## src/rtl/core_defs_pkg.sv

```systemverilog
// core_defs: shared constants and payload type for the ID/EX boundary.
//   DEF_NOP_INST / DEF_RST_PC : bubble values seen by ex when no entry is held
//   OP_* / F3_*               : RV32I opcode and funct3 constants
//   id_ex_pld_t               : 134-bit decoded payload carried from id to ex
package core_defs;

  localparam logic [31:0] DEF_NOP_INST = 32'h0000_0013;  // addi x0,x0,0
  localparam logic [31:0] DEF_RST_PC   = 32'h0000_0000;

  localparam logic [6:0] OP_IMM    = 7'b0010011;
  localparam logic [6:0] OP_REG    = 7'b0110011;
  localparam logic [6:0] OP_LOAD   = 7'b0000011;
  localparam logic [6:0] OP_STORE  = 7'b0100011;
  localparam logic [6:0] OP_BRANCH = 7'b1100011;
  localparam logic [6:0] OP_JAL    = 7'b1101111;
  localparam logic [6:0] OP_JALR   = 7'b1100111;
  localparam logic [6:0] OP_LUI    = 7'b0110111;
  localparam logic [6:0] OP_AUIPC  = 7'b0010111;

  localparam logic [2:0] F3_ADD_SUB = 3'b000;
  localparam logic [2:0] F3_SLL     = 3'b001;
  localparam logic [2:0] F3_SLT     = 3'b010;
  localparam logic [2:0] F3_SLTU    = 3'b011;
  localparam logic [2:0] F3_XOR     = 3'b100;
  localparam logic [2:0] F3_SRL_SRA = 3'b101;
  localparam logic [2:0] F3_OR      = 3'b110;
  localparam logic [2:0] F3_AND     = 3'b111;

  localparam int PLD_W = 134;

  typedef struct packed {
    logic [31:0] inst;
    logic [31:0] inst_addr;
    logic [31:0] op1;
    logic [31:0] op2;
    logic [4:0]  rd_addr;
    logic        reg_wen;
  } id_ex_pld_t;

  // Payload ex sees while no valid entry is held.
  function automatic id_ex_pld_t bubble(input logic [31:0] nop, input logic [31:0] pc);
    id_ex_pld_t p;
    p           = '0;
    p.inst      = nop;
    p.inst_addr = pc;
    return p;
  endfunction

endpackage

```

## src/rtl/id_ex_reg_slot.sv

```systemverilog
// id_ex_slot: one payload register plus its valid bit.
//   i_clear wins over i_load; a cleared slot holds CLR_VAL so that an empty
//   main slot already presents the bubble payload straight from its flops.
// Ports: clk, rst_n (async low), i_load, i_clear, i_data -> o_valid, o_data
module id_ex_slot
  import core_defs::*;
#(
  parameter logic [PLD_W-1:0] CLR_VAL = '0
) (
  input  logic             clk,
  input  logic             rst_n,
  input  logic             i_load,
  input  logic             i_clear,
  input  logic [PLD_W-1:0] i_data,
  output logic             o_valid,
  output logic [PLD_W-1:0] o_data
);

  logic             r_valid;
  logic [PLD_W-1:0] r_data;

  always_ff @(posedge clk or negedge rst_n) begin
    if (!rst_n) begin
      r_valid <= 1'b0;
      r_data  <= CLR_VAL;
    end else if (i_clear) begin
      r_valid <= 1'b0;
      r_data  <= CLR_VAL;
    end else if (i_load) begin
      r_valid <= 1'b1;
      r_data  <= i_data;
    end
  end

  assign o_valid = r_valid;
  assign o_data  = r_data;

endmodule

```

## src/rtl/id_ex_reg.sv

```systemverilog
// id_ex_reg: ID/EX pipeline register with a 2-entry skid buffer.
//   id side : id_valid_i / id_ready_o, payload inst/inst_addr/op1/op2/rd/wen
//   ex side : ex_valid_o / ex_ready_i, same payload fields as *_o
//   flush_i : drops every held entry and any payload offered that cycle
//   stall_cnt_o : cycles with ex_valid_o & !ex_ready_i, present only when
//                 ID_EX_STALL_CNT_EN is defined (otherwise tied to zero)
// id_ready_o comes from the skid valid flop only, so ex_ready_i never
// reaches the id side combinationally.
module id_ex_reg
  import core_defs::*;
#(
  parameter logic [31:0] NOP_INST = DEF_NOP_INST,
  parameter logic [31:0] RST_PC   = DEF_RST_PC
) (
  input  logic        clk,
  input  logic        rst_n,
  input  logic        id_valid_i,
  output logic        id_ready_o,
  input  logic [31:0] inst_i,
  input  logic [31:0] inst_addr_i,
  input  logic [31:0] op1_i,
  input  logic [31:0] op2_i,
  input  logic [4:0]  rd_addr_i,
  input  logic        reg_wen_i,
  input  logic        flush_i,
  output logic        ex_valid_o,
  input  logic        ex_ready_i,
  output logic [31:0] inst_o,
  output logic [31:0] inst_addr_o,
  output logic [31:0] op1_o,
  output logic [31:0] op2_o,
  output logic [4:0]  rd_addr_o,
  output logic        reg_wen_o,
  output logic [31:0] stall_cnt_o
);

  localparam id_ex_pld_t BUBBLE = bubble(NOP_INST, RST_PC);

  id_ex_pld_t w_in, w_main_q, w_skid_q, w_main_d;
  logic       w_main_v, w_skid_v, w_acc, w_dlv;
  logic       w_main_ld, w_main_clr, w_skid_ld, w_skid_clr;

  assign w_in = '{inst: inst_i, inst_addr: inst_addr_i, op1: op1_i, op2: op2_i,
                  rd_addr: rd_addr_i, reg_wen: reg_wen_i};

  assign w_acc = id_valid_i & ~w_skid_v;
  assign w_dlv = w_main_v & ex_ready_i;

  // Main refills from skid when skid holds the older entry, else from id.
  assign w_main_d   = w_skid_v ? w_skid_q : w_in;
  assign w_main_ld  = ~flush_i & ((~w_main_v & w_acc) | (w_dlv & (w_skid_v | w_acc)));
  // Clearing main on a drain keeps the bubble values in the output flops.
  assign w_main_clr = flush_i | (w_dlv & ~w_skid_v & ~w_acc);
  assign w_skid_ld  = ~flush_i & w_main_v & ~w_skid_v & ~w_dlv & w_acc;
  assign w_skid_clr = flush_i | (w_skid_v & w_dlv);

  id_ex_slot #(.CLR_VAL(BUBBLE)) u_main (
    .clk(clk), .rst_n(rst_n), .i_load(w_main_ld), .i_clear(w_main_clr),
    .i_data(w_main_d), .o_valid(w_main_v), .o_data(w_main_q)
  );

  id_ex_slot #(.CLR_VAL(BUBBLE)) u_skid (
    .clk(clk), .rst_n(rst_n), .i_load(w_skid_ld), .i_clear(w_skid_clr),
    .i_data(w_in), .o_valid(w_skid_v), .o_data(w_skid_q)
  );

  assign id_ready_o  = ~w_skid_v;
  assign ex_valid_o  = w_main_v;
  assign inst_o      = w_main_q.inst;
  assign inst_addr_o = w_main_q.inst_addr;
  assign op1_o       = w_main_q.op1;
  assign op2_o       = w_main_q.op2;
  assign rd_addr_o   = w_main_q.rd_addr;
  assign reg_wen_o   = w_main_q.reg_wen;

`ifdef ID_EX_STALL_CNT_EN
  logic [31:0] r_stall_cnt;

  // Free-running wrap; flush leaves it alone so stall history survives.
  always_ff @(posedge clk or negedge rst_n) begin
    if (!rst_n)                     r_stall_cnt <= '0;
    else if (w_main_v & ~ex_ready_i) r_stall_cnt <= r_stall_cnt + 32'd1;
  end

  assign stall_cnt_o = r_stall_cnt;
`else
  assign stall_cnt_o = '0;
`endif

endmodule

```

## config.mk

```make
export PLATFORM = asap7
export DESIGN_NAME = id_ex_reg
export DESIGN_NICKNAME = d
export VERILOG_FILES = /design/src/rtl/core_defs_pkg.sv /design/src/rtl/id_ex_reg_slot.sv /design/src/rtl/id_ex_reg.sv
export SDC_FILE = /design/constraint.sdc
export NUM_CORES = 1
export LEC_CHECK = 0
export BUFFER_PORTS_ARGS = -buffer_cell BUFx2_ASAP7_75t_R
export CAP_MARGIN = 20
export CORE_MARGIN = 3
export CORE_UTILIZATION = 40
export CORNER = TC
export DETAILED_ROUTE_END_ITERATION = 8
export PLACE_DENSITY_LB_ADDON = 0.2
export SLEW_MARGIN = 20
export SYNTH_ARGS = -nofsm -noshare
export SYNTH_HDL_FRONTEND = slang
export SYNTH_SLANG_ARGS = --single-unit
```

## constraint.sdc

```tcl
# times in ps, capacitances in fF
create_clock -name clk -period 310 [get_ports clk]
set_input_delay 15.5 -clock clk [delete_from_list [all_inputs] [get_ports clk]]
set_output_delay 15.5 -clock clk [all_outputs]
set_load 0.5 [all_outputs]
```

==> results of run 1 <==
layout make-up:
class                   instances  area [um^2]
fillers                      2325          195
well taps                     158         4.61
multi-input cells             550         65.8
repair buffers                828         64.2
tie cells                     302         13.2
inverters                     272         11.9
clock inverters                 5        0.423
flip-flops and latches        270          102
clock buffers                  23         5.96
critical path, stage by stage, from the launching register on:
cell         delay (ps)
DFFASRHQNx1          65
BUFx3                30
BUFx4f               22
BUFx6f               29
NAND2x1              48
OA21x2               30
OAI22x1              12
path summary, 6_finish.rpt:
check | depth (start not counted) | slack, ps | endpoint
max | 6 | -12 | u_main.o_data[75]$_DFFE_PN0P_
min | 6 | 0.8 | u_main.o_data[27]$_DFFE_PN0P_
max reg2reg | 6 | -12 | u_main.o_data[75]$_DFFE_PN0P_
min reg2reg | 1 | 56 | u_main.o_data[33]$_DFFE_PN0P_
max in group asynchronous | 5 | 229 | u_skid.o_valid$_DFFE_PN0P_
min in group asynchronous | 5 | 10 | u_main.o_data[28]$_DFFE_PN0P_
cells by family (layout without fill, tap and decap cells):
group           Yosys count  in the layout  synth area share (%)
buf+inv                 395           1128                  11.6
flops                   270            270                  54.0
other cells               2            302                0.0462
simple gates            141            141                  6.51
compound gates          409            409                  27.8
repair_timing:
item | 4_1_cts | 5_1_grt
endpoints found under the hold margin | 351 | 192
hold buffers | 380 | 137
gates cloned | 0 | 3
setup buffers | 3 | 2
endpoints found under the setup margin | 4 | 88
pin swaps | 0 | 2
registers in the layout, summed over array words and instances (netlist names):
name / count
u_skid.o_valid: 1
u_main.o_valid: 1
u_skid.o_data: 134
u_main.o_data: 134
placed cells by master, fill, tap and decap left out, drive strengths merged, types with 5 or more instances in the layout:
cell / n
BUF: 851
INV: 277
DFFASRHQN: 270
TIEHI: 270
NAND2: 132
OA21: 131
OAI22: 131
AO22: 131
TIELO: 32
NOR2: 5
AO21: 5
through the flow:
| step | setup slack [ps] | total power [mW] | setup TNS, ps | cells | hold slack [ps] |
|---|---|---|---|---|---|
| floorplan | 49.7 | 1.01 | 0 | 1517 | -11.2 |
| global placement | 22.6 | 1.14 | 0 | 1854 | 29.2 |
| detailed placement | 6.78 | 1.14 | 0 | 1854 | 29.9 |
| CTS | 3.89 | 1.98 | 0 | 2265 | -51.1 |
| global route | -1.51 | 2.08 | -7.24 | 2408 | -0.347 |
| finish | -12.0 | 2.01 | -97.1 | 2408 | 0.752 |
routing by layer:
layer | GRT usage [%] | up-vias | routed length [um]
M2 | 16.5 | 8499 | 1810
M5 | 2.64 | 0 | 339
M6 | 0 | 0 | 0
M4 | 3.71 | 202 | 683
M7 | 0 | - | 0
M1 | - | 5691 | -
M3 | 15.2 | 991 | 2510
power groups by stage:
stage / combinational (mW) / sequential, mW / clock, mW
2_1_floorplan: 0.263 / 0.746 / 0
3_3_place_gp: 0.386 / 0.752 / 0
3_5_place_dp: 0.388 / 0.753 / 0
4_1_cts: 0.459 / 0.737 / 0.786
5_1_grt: 0.528 / 0.738 / 0.815
6_report: 0.498 / 0.736 / 0.777
==> results.py, run 1 <==
metrics = {
    "floorplanning": {
        "io_pins": 307,
        "start_util_pct": 40.9,
        "die_area_um2": 771,
        "die_y_um": 27.8,
        "fp.dieW_um": 27.8,
        "rows": 79,
        "coreArea_um2": 463,
    },
    "min_path": {
        "hold_class": "primary input to flop",
        "min_from": "op2_i[21]",
    },
    "critical_path": {
        "start_kind": "flop",
        "crit_start": "u_skid.o_valid$_DFFE_PN0P_",
        "crit_type": "flop to flop",
        "rr_startpoint": "u_skid.o_valid$_DFFE_PN0P_",
        "required_ps": 383,
        "critPathCaptureType": "flop",
        "arrival_ps": 395,
        "cp_max_fo": 77,
    },
    "synthesis": {
        "synth.most_common_cell": "INVx1",
        "synth_common_cells": "271 x INVx1, 270 x DFFASRHQNx1, 132 x NAND2x1",
        "ys.flop_type": "DFFASRHQNx1",
        "synthCells": 1217,
        "ys_types": 27,
        "synth_top_area_share_pct": 54.0,
        "synth_seq_cells": 270,
        "ys_warn_count": 1,
        "syn-cell-area_um2": 189,
        "synth_area_leaders": "DFFASRHQNx1 54%, OAI22x1 10%, OA21x2 7.1%",
        "avgSynthCellArea_um2": 0.156,
        "async_flop_share_pct": 100,
        "yosysSeqAreaShare_pct": 54.0,
        "yosysTopAreaCell": "DFFASRHQNx1",
    },
    "placement": {
        "portBuffers": 274,
        "hpwlAfterDp_um": 3420,
        "place.gp.congestion": 0.538,
        "placed_area_um2": 222,
    },
    "timing": {
        "setup_ws_ps": -12.0,
        "rsz0062_at_grt": "yes",
        "timing.final.crit_share_pct": 104,
        "drv_slew": 0,
        "fin_crit_ps": 322,
        "fmax_mhz": 3110,
        "fin_skew_ps": 9.07,
        "hold_viol_final": 0,
        "worst_pin_slew_ps": 255,
        "relSlewSlack_pct": 20.4,
        "setup_viol": 15,
    },
    "cts": {
        "clk_pin_slew_ps": 17,
        "insertion_delay_ps": 87,
        "numClockSinks": 270,
        "tritoncts": "done",
        "ctsRootBufferMaster": "BUFx8",
        "cts-buffers-inserted": 16,
        "clk_path_buf_depth": 3,
        "htree_levels": 1,
    },
    "layout": {
        "syn_to_final_growth_pct": 41.7,
        "final_core_util_pct": 58.0,
        "finalInstanceArea_um2": 268,
        "layout.nets": 2379,
        "n_antenna_cell": 0,
        "drive_gt1_share_pct": 47.6,
    },
    "power": {
        "p_int_mw": 1.35,
        "pwr-share-seq_pct": 36.6,
        "p_sw_uw": 661,
        "p_sw_share_pct": 32.9,
        "powerDensity_nw_per_um2": 7490,
        "ir_drop_uv": 6580,
        "p_clk_share_pct": 38.6,
        "pwr-share-comb_pct": 24.7,
        "p_leak_nw": 192,
    },
    "grt": {
        "grt_pass1_vias": 13500,
        "grt_start_max_net_pins": 142,
        "grt_pass1_wl_um": 7700,
        "grt.total_usage_pct": 7.75,
        "grt-ovfl-total": 0,
    },
    "routing": {
        "routedWlPerCell_um": 2.22,
        "first_pass_iters": 4,
        "drc": 0,
        "ant_nets": 0,
        "drt_iter0_drc": 280,
        "wl_um": 5340,
        "via_per_inst": 6.39,
        "via_count": 15400,
    },
    "outcome": {
        "violations": "negative setup slack",
        "status": "finished with violations",
    },
    "flow_run": {
        "maxCapViolCount": 0,
    },
}
No activity file was read; power rests on OpenSTA's default activity.
==> run 2, diff against run 1 <==
Settings changed: ABC_AREA set to 1, GPL_ROUTABILITY_DRIVEN set to 1.
==> run 2 against run 1 <==
  * The flow still finishes with violations (negative setup slack)
  * Maximum frequency increased by 1.1%
  * Hold slack improved by 2.6 ps
  * Synthesized cell count increased by 43%
  * Utilization decreased by 3.8 points
  * Wire length increased by 24%
  * Combinational power increased by 28%
  * Sequential cell count unchanged
  * Largest cell class is now multi-input combinational cells
  * Highest routed layer unchanged
==> results.py, run 2 <==
metrics = {
    "synthesis": {
        "synth_seq_cells": 270,
        "synthCells": 1739,
        "synth.most_common_cell": "NAND2x1",
        "yosysTopAreaCell": "DFFASRHQNx1",
        "synth_area_leaders": "DFFASRHQNx1 42%, NAND3x1 17%, NAND2x1 12%",
        "yosysSeqAreaShare_pct": 41.6,
        "avgSynthCellArea_um2": 0.141,
        "ys.flop_type": "DFFASRHQNx1",
        "syn-cell-area_um2": 246,
        "ys_types": 21,
        "synth_common_cells": "335 x NAND2x1, 270 x DFFASRHQNx1, 267 x NAND3x1",
        "synth_top_area_share_pct": 41.6,
        "ys_warn_count": 1,
        "async_flop_share_pct": 100,
    },
    "timing": {
        "drv_slew": 0,
        "fin_crit_ps": 318,
        "worst_pin_slew_ps": 215,
        "timing.final.crit_share_pct": 103,
        "hold_viol_final": 0,
        "setup-tns-final_ps": -17.7,
        "setup_viol": 7,
        "holdWs_ps": 3.39,
        "relSlewSlack_pct": 32.8,
        "setup_ws_ps": -8.35,
        "fin_skew_ps": 7.36,
        "fmax_mhz": 3140,
    },
    "placement": {
        "hpwlAfterDp_um": 4450,
        "portBuffers": 274,
        "place.gp.congestion": 0.549,
    },
    "routing": {
        "first_pass_iters": 4,
        "highest-signal-layer": "M5",
        "wl_um": 6600,
        "routedWlPerCell_um": 2.25,
        "m4_wirelength_um": 651,
        "drc": 0,
        "m2_length_um": 2380,
        "via_per_inst": 6.44,
        "drt_iter0_drc": 277,
        "ant_nets": 0,
        "m3_wirelength_um": 3230,
        "via_count": 18900,
    },
    "critical_path": {
        "critPathCapture": "u_skid.o_data[0]$_DFFE_PN0P_",
        "cp_max_fo": 62,
        "r2r-end": "u_skid.o_data[0]$_DFFE_PN0P_",
        "arrival_ps": 400,
        "start_kind": "flop",
        "r2r_slack_ps": -8,
        "crit_type": "flop to flop",
        "crit_start": "u_skid.o_valid$_DFFE_PN0P_",
        "r2r_cells": 6,
        "rr_startpoint": "u_skid.o_valid$_DFFE_PN0P_",
        "required_ps": 392,
        "critPathCaptureType": "flop",
    },
    "layout": {
        "most-common-layout-cells": "778 x BUFx2, 335 x NAND2x1, 270 x DFFASRHQNx1, 270 x TIEHIx1, 264 x NAND3x1",
        "layout.nets": 2879,
        "n_antenna_cell": 0,
        "final_common_cell": "BUFx2",
        "syn_to_final_growth_pct": 32.5,
        "drive_gt1_share_pct": 35.0,
    },
    "floorplanning": {
        "coreArea_um2": 601,
        "rows": 90,
        "die_area_um2": 948,
        "fp.dieW_um": 30.8,
        "die_y_um": 30.8,
        "io_pins": 307,
        "start_util_pct": 40.9,
    },
    "power": {
        "total_power_mw": 2.24,
        "p_leak_nw": 240,
        "ir_drop_uv": 3330,
        "powerDensity_nw_per_um2": 6880,
    },
    "cts": {
        "tritoncts": "done",
        "ctsRootBufferMaster": "BUFx8",
        "cts-buffers-inserted": 18,
        "clk_path_buf_depth": 3,
        "numClockSinks": 270,
        "htree_levels": 1,
        "clk_pin_slew_ps": 16,
        "insertion_delay_ps": 89,
    },
    "flow_run": {
        "maxCapViolCount": 0,
    },
    "grt": {
        "grt_start_max_net_pins": 68,
        "grt_pass1_wl_um": 10000,
        "grt-ovfl-total": 0,
        "grt.total_usage_pct": 8.11,
        "grt_pass1_vias": 17400,
    },
    "outcome": {
        "status": "finished with violations",
        "violations": "negative setup slack",
    },
    "min_path": {
        "hold_class": "primary input to asynchronous set/reset pin",
    },
}
-- run 2: changes by cell type after synthesis, sizes merged, moves of 48 or more --
cell / before / now
NAND3: 0 / 267
NAND2: 132 / 336
NOR2: 5 / 142
AO22: 131 / 0
OAI22: 131 / 0
OAI21: 0 / 76
AOI21: 1 / 68
INV: 272 / 206
OA21: 131 / 67
AND3: 2 / 65
AO21: 5 / 65
BUF: 123 / 171
-- run 2: area by class of cell --
type / instances / area (um^2)
fill: 3064 / 275
multi-input combinational: 1090 / 121
sequential: 270 / 102
timing repair buffer: 852 / 67.8
tie: 302 / 13.2
inverter: 206 / 9.08
clock buffer: 27 / 7.07
tap: 180 / 5.25
clock inverter: 4 / 0.627
-- run 2: through the flow --
stage / instances / area [um^2] / util, % / setup slack (ps)
after global placement: 2391 / 280 / 46.7 / 26.6
after global routing: 2931 / 326 / 54.2 / -8.57
after detailed placement: 2391 / 280 / 46.7 / 24.5
after floorplan: 2039 / 259 / - / 52.5
final: 2931 / 326 / 54.2 / -8.35
after CTS: 2907 / 324 / 53.8 / 4.09
-- run 2: routing by layer --
metal  up-vias  global-route usage (%)
M1        7152                       -
M2       10500                    17.6
M3         974                    16.7
M4         209                    2.60
M5           0                    2.59
M6           0                       0
M7           -                       0
-- run 2: cell families after synthesis --
kind of cell / Yosys count / share of synthesized area (%)
AND/OR/NAND/NOR: 814 / 36.9
buffers and inverters: 377 / 9.46
AO/OA/AOI/OAI: 276 / 11.9
flip-flops: 270 / 41.6
other: 2 / 0.0356
-- run 2: repair_timing --
item,CTS,global route
setup buffers,0,4
hold buffers,485,21
endpoints found under the setup margin,0,117
endpoints found under the hold margin,436,22
-- run 2: worst min path at each step --
stage                     startpoint                        endpoint  slack, ps
final                          rst_n  u_skid.o_data[114]$_DFFE_PN0P_          3
after global routing       op2_i[20]   u_skid.o_data[26]$_DFFE_PN0P_        0.4
after CTS                  op1_i[31]   u_skid.o_data[69]$_DFFE_PN0P_        -33
after detailed placement       rst_n   u_main.o_data[42]$_DFFE_PN0P_         33
after global placement         rst_n   u_main.o_data[42]$_DFFE_PN0P_         32
after floorplan                rst_n  u_main.o_data[102]$_DFFE_PN1P_        -11
-- run 2: where the power goes --
| group | switching, mW | leakage, nW | internal, mW | total, mW |
|---|---|---|---|---|
| registers | 0.0226 | 40.0 | 0.699 | 0.721 |
| logic | 0.385 | 188 | 0.253 | 0.638 |
| clock network | 0.399 | 11.4 | 0.483 | 0.883 |
-- run 2: worst max-delay path: stages (launching register included) --
cell	delay (ps)
DFFASRHQNx1	86
NAND2x2	26
NOR2x2	21
BUFx24	35
NAND3x2	46
BUFx2	27
NAND2x1	8
==> run 3, diff against run 2 <==
Settings changed: REMOVE_ABC_BUFFERS set to 1.
==> run 3 against run 2 <==
  * The run still ends with negative setup slack unresolved
  * Via count grew 1.2%
  * Largest power group unchanged
  * Cell count grew 0.96%
  * Hold slack lost 1.9 ps
  * Global-route usage shrank 0.12 points
  * Die area is the same
  * Non-clock buffer count grew 27
  * Clock-buffer cell count shrank 2
  * Total power grew 0.23%
  * Register-to-register slack lost 11 ps
==> results.py, run 3 (synthesis results as in run 2) <==
metrics = {
    "floorplanning": {
        "die_area_um2": 948,
        "coreArea_um2": 601,
        "rows": 90,
        "fp.dieW_um": 30.8,
        "start_util_pct": 40.9,
        "io_pins": 307,
        "die_y_um": 30.8,
    },
    "timing": {
        "setup_viol": 32,
        "hold_viol_final": 0,
        "relSlewSlack_pct": 32.9,
        "fin_skew_ps": 7.73,
        "rsz0062_at_grt": "yes",
        "worst_pin_slew_ps": 215,
        "setup_ws_ps": -19.4,
        "fmax_mhz": 3040,
        "fin_crit_ps": 329,
        "drv_slew": 0,
        "timing.final.crit_share_pct": 106,
    },
    "critical_path": {
        "cp_max_fo": 62,
        "crit_family": "buffers and inverters",
        "critPathCaptureType": "flop",
        "cp_num_buf_inv": 4,
        "required_ps": 376,
        "max_stage_delay_ps": 62,
        "start_kind": "flop",
        "crit_type": "flop to flop",
        "crit_path_frequent_cell": "BUFx2",
        "cpMaxStageDelayCell": "DFFASRHQNx1",
        "worstPathCellList": "BUFx3, AND2x2, BUFx10, AND3x1, BUFx2, OA21x2, BUFx2",
        "arrival_ps": 395,
    },
    "grt": {
        "grt.total_usage_pct": 7.99,
        "grt_pass1_wl_um": 9940,
        "grt_start_max_net_pins": 93,
        "grt-ovfl-total": 0,
        "grt_pass1_vias": 17600,
    },
    "layout": {
        "n_antenna_cell": 0,
        "most-common-layout-cells": "777 x BUFx2, 309 x NAND2x1, 270 x DFFASRHQNx1, 270 x TIEHIx1, 267 x NAND3x1",
        "syn_to_final_growth_pct": 34.2,
        "fin_cells": 2959,
        "layout.nets": 2906,
        "drive_gt1_share_pct": 36.5,
        "final_common_cell": "BUFx2",
    },
    "routing": {
        "routedWlPerCell_um": 2.24,
        "wl_um": 6640,
        "first_pass_iters": 4,
        "drc": 0,
        "drt_iter0_drc": 291,
        "via_count": 19100,
        "via_per_inst": 6.46,
        "ant_nets": 0,
    },
    "cts": {
        "htree_levels": 1,
        "clk_pin_slew_ps": 17,
        "insertion_delay_ps": 89,
        "ctsRootBufferMaster": "BUFx8",
        "clk_path_buf_depth": 3,
        "tritoncts": "done",
        "numClockSinks": 270,
        "cts-buffers-inserted": 18,
    },
    "power": {
        "powerDensity_nw_per_um2": 6810,
        "ir_drop_uv": 3560,
        "p_leak_nw": 243,
    },
    "outcome": {
        "violations": "negative setup slack",
        "status": "finished with violations",
    },
    "min_path": {
        "hold_class": "primary input to flop",
    },
    "placement": {
        "place.gp.congestion": 0.551,
        "pre_cts_slack_ps": 16.2,
        "hpwlAfterDp_um": 4470,
        "portBuffers": 274,
        "place_inst": 2398,
    },
    "flow_run": {
        "maxCapViolCount": 0,
    },
}
run 3: changes by cell type in the layout (fill, tap and decap cells not counted), sizes merged:
cell / before / now
INV: 209 / 212
BUF: 879 / 904
run 3: layout make-up:
class / count / area (um^2)
fill: 3197 / 271
multi-input combinational: 1090 / 122
sequential: 270 / 102
timing repair buffer: 879 / 70.9
tie: 302 / 13.2
inverter: 206 / 9.08
clock buffer: 25 / 6.53
tap: 180 / 5.25
clock inverter: 7 / 0.860
run 3: power by group:
| group | internal (mW) | leakage (nW) | switching, mW | total (mW) |
|---|---|---|---|---|
| sequential | 0.699 | 40.0 | 0.0227 | 0.721 |
| clock | 0.452 | 10.9 | 0.403 | 0.855 |
| combinational | 0.275 | 192 | 0.396 | 0.671 |
| total | 1.42 | 243 | 0.822 | 2.25 |
run 3: per-layer routing:
layer	vias up	global-route usage, %	wire length (um)
M1	7210	-	-
M2	10700	18.0	2470
M3	1048	15.8	3130
M4	197	2.73	690
M5	0	2.46	349
M6	0	0	0
M7	-	0	0
run 3: path summary, 6_finish.rpt:
check / from / endpoint / slack, ps / cells after the start
min in group asynchronous: rst_n / u_skid.o_data[2]$_DFFE_PN0P_ / 3 / 5
max in group asynchronous: rst_n / u_main.o_data[102]$_DFFE_PN1P_ / 204 / 5
min reg2reg: u_main.o_data[102]$_DFFE_PN1P_ / u_main.o_data[102]$_DFFE_PN1P_ / 72 / 3
max reg2reg: u_skid.o_valid$_DFFE_PN0P_ / u_skid.o_data[128]$_DFFE_PN0P_ / -19 / 7
min: op2_i[27] / u_skid.o_data[33]$_DFFE_PN0P_ / 1 / 6
max: u_skid.o_valid$_DFFE_PN0P_ / u_skid.o_data[128]$_DFFE_PN0P_ / -19 / 7
run 3: tightest hold or removal path: cells and delay by family:
family | cells | cell delay [ps]
simple gates | 2 | 20
buf+inv | 4 | 70
run 3: metrics by stage:
step / cell area [um^2] / hold WS (ps) / TNS, ps / power (mW) / utilization (%)
4_1_cts: 323 / -12.4 / 0 / 2.22 / 53.8
3_5_place_dp: 280 / 34.2 / 0 / 1.28 / 46.6
3_3_place_gp: 280 / 33.9 / 0 / 1.28 / 46.6
5_1_grt: 330 / 0.167 / -148 / 2.33 / 54.9
2_1_floorplan: 245 / -11.2 / -546078 / 1.15 / -
6_report: 330 / 1.44 / -202 / 2.25 / 54.9
run 3: what timing repair did:
action                                  4_1_cts  5_1_grt
endpoints found under the setup margin        1      121
pin swaps                                     0        9
hold endpoints to repair                    350       18
hold buffers                                487       16
setup buffers                                 1       18
gates cloned                                  0        6
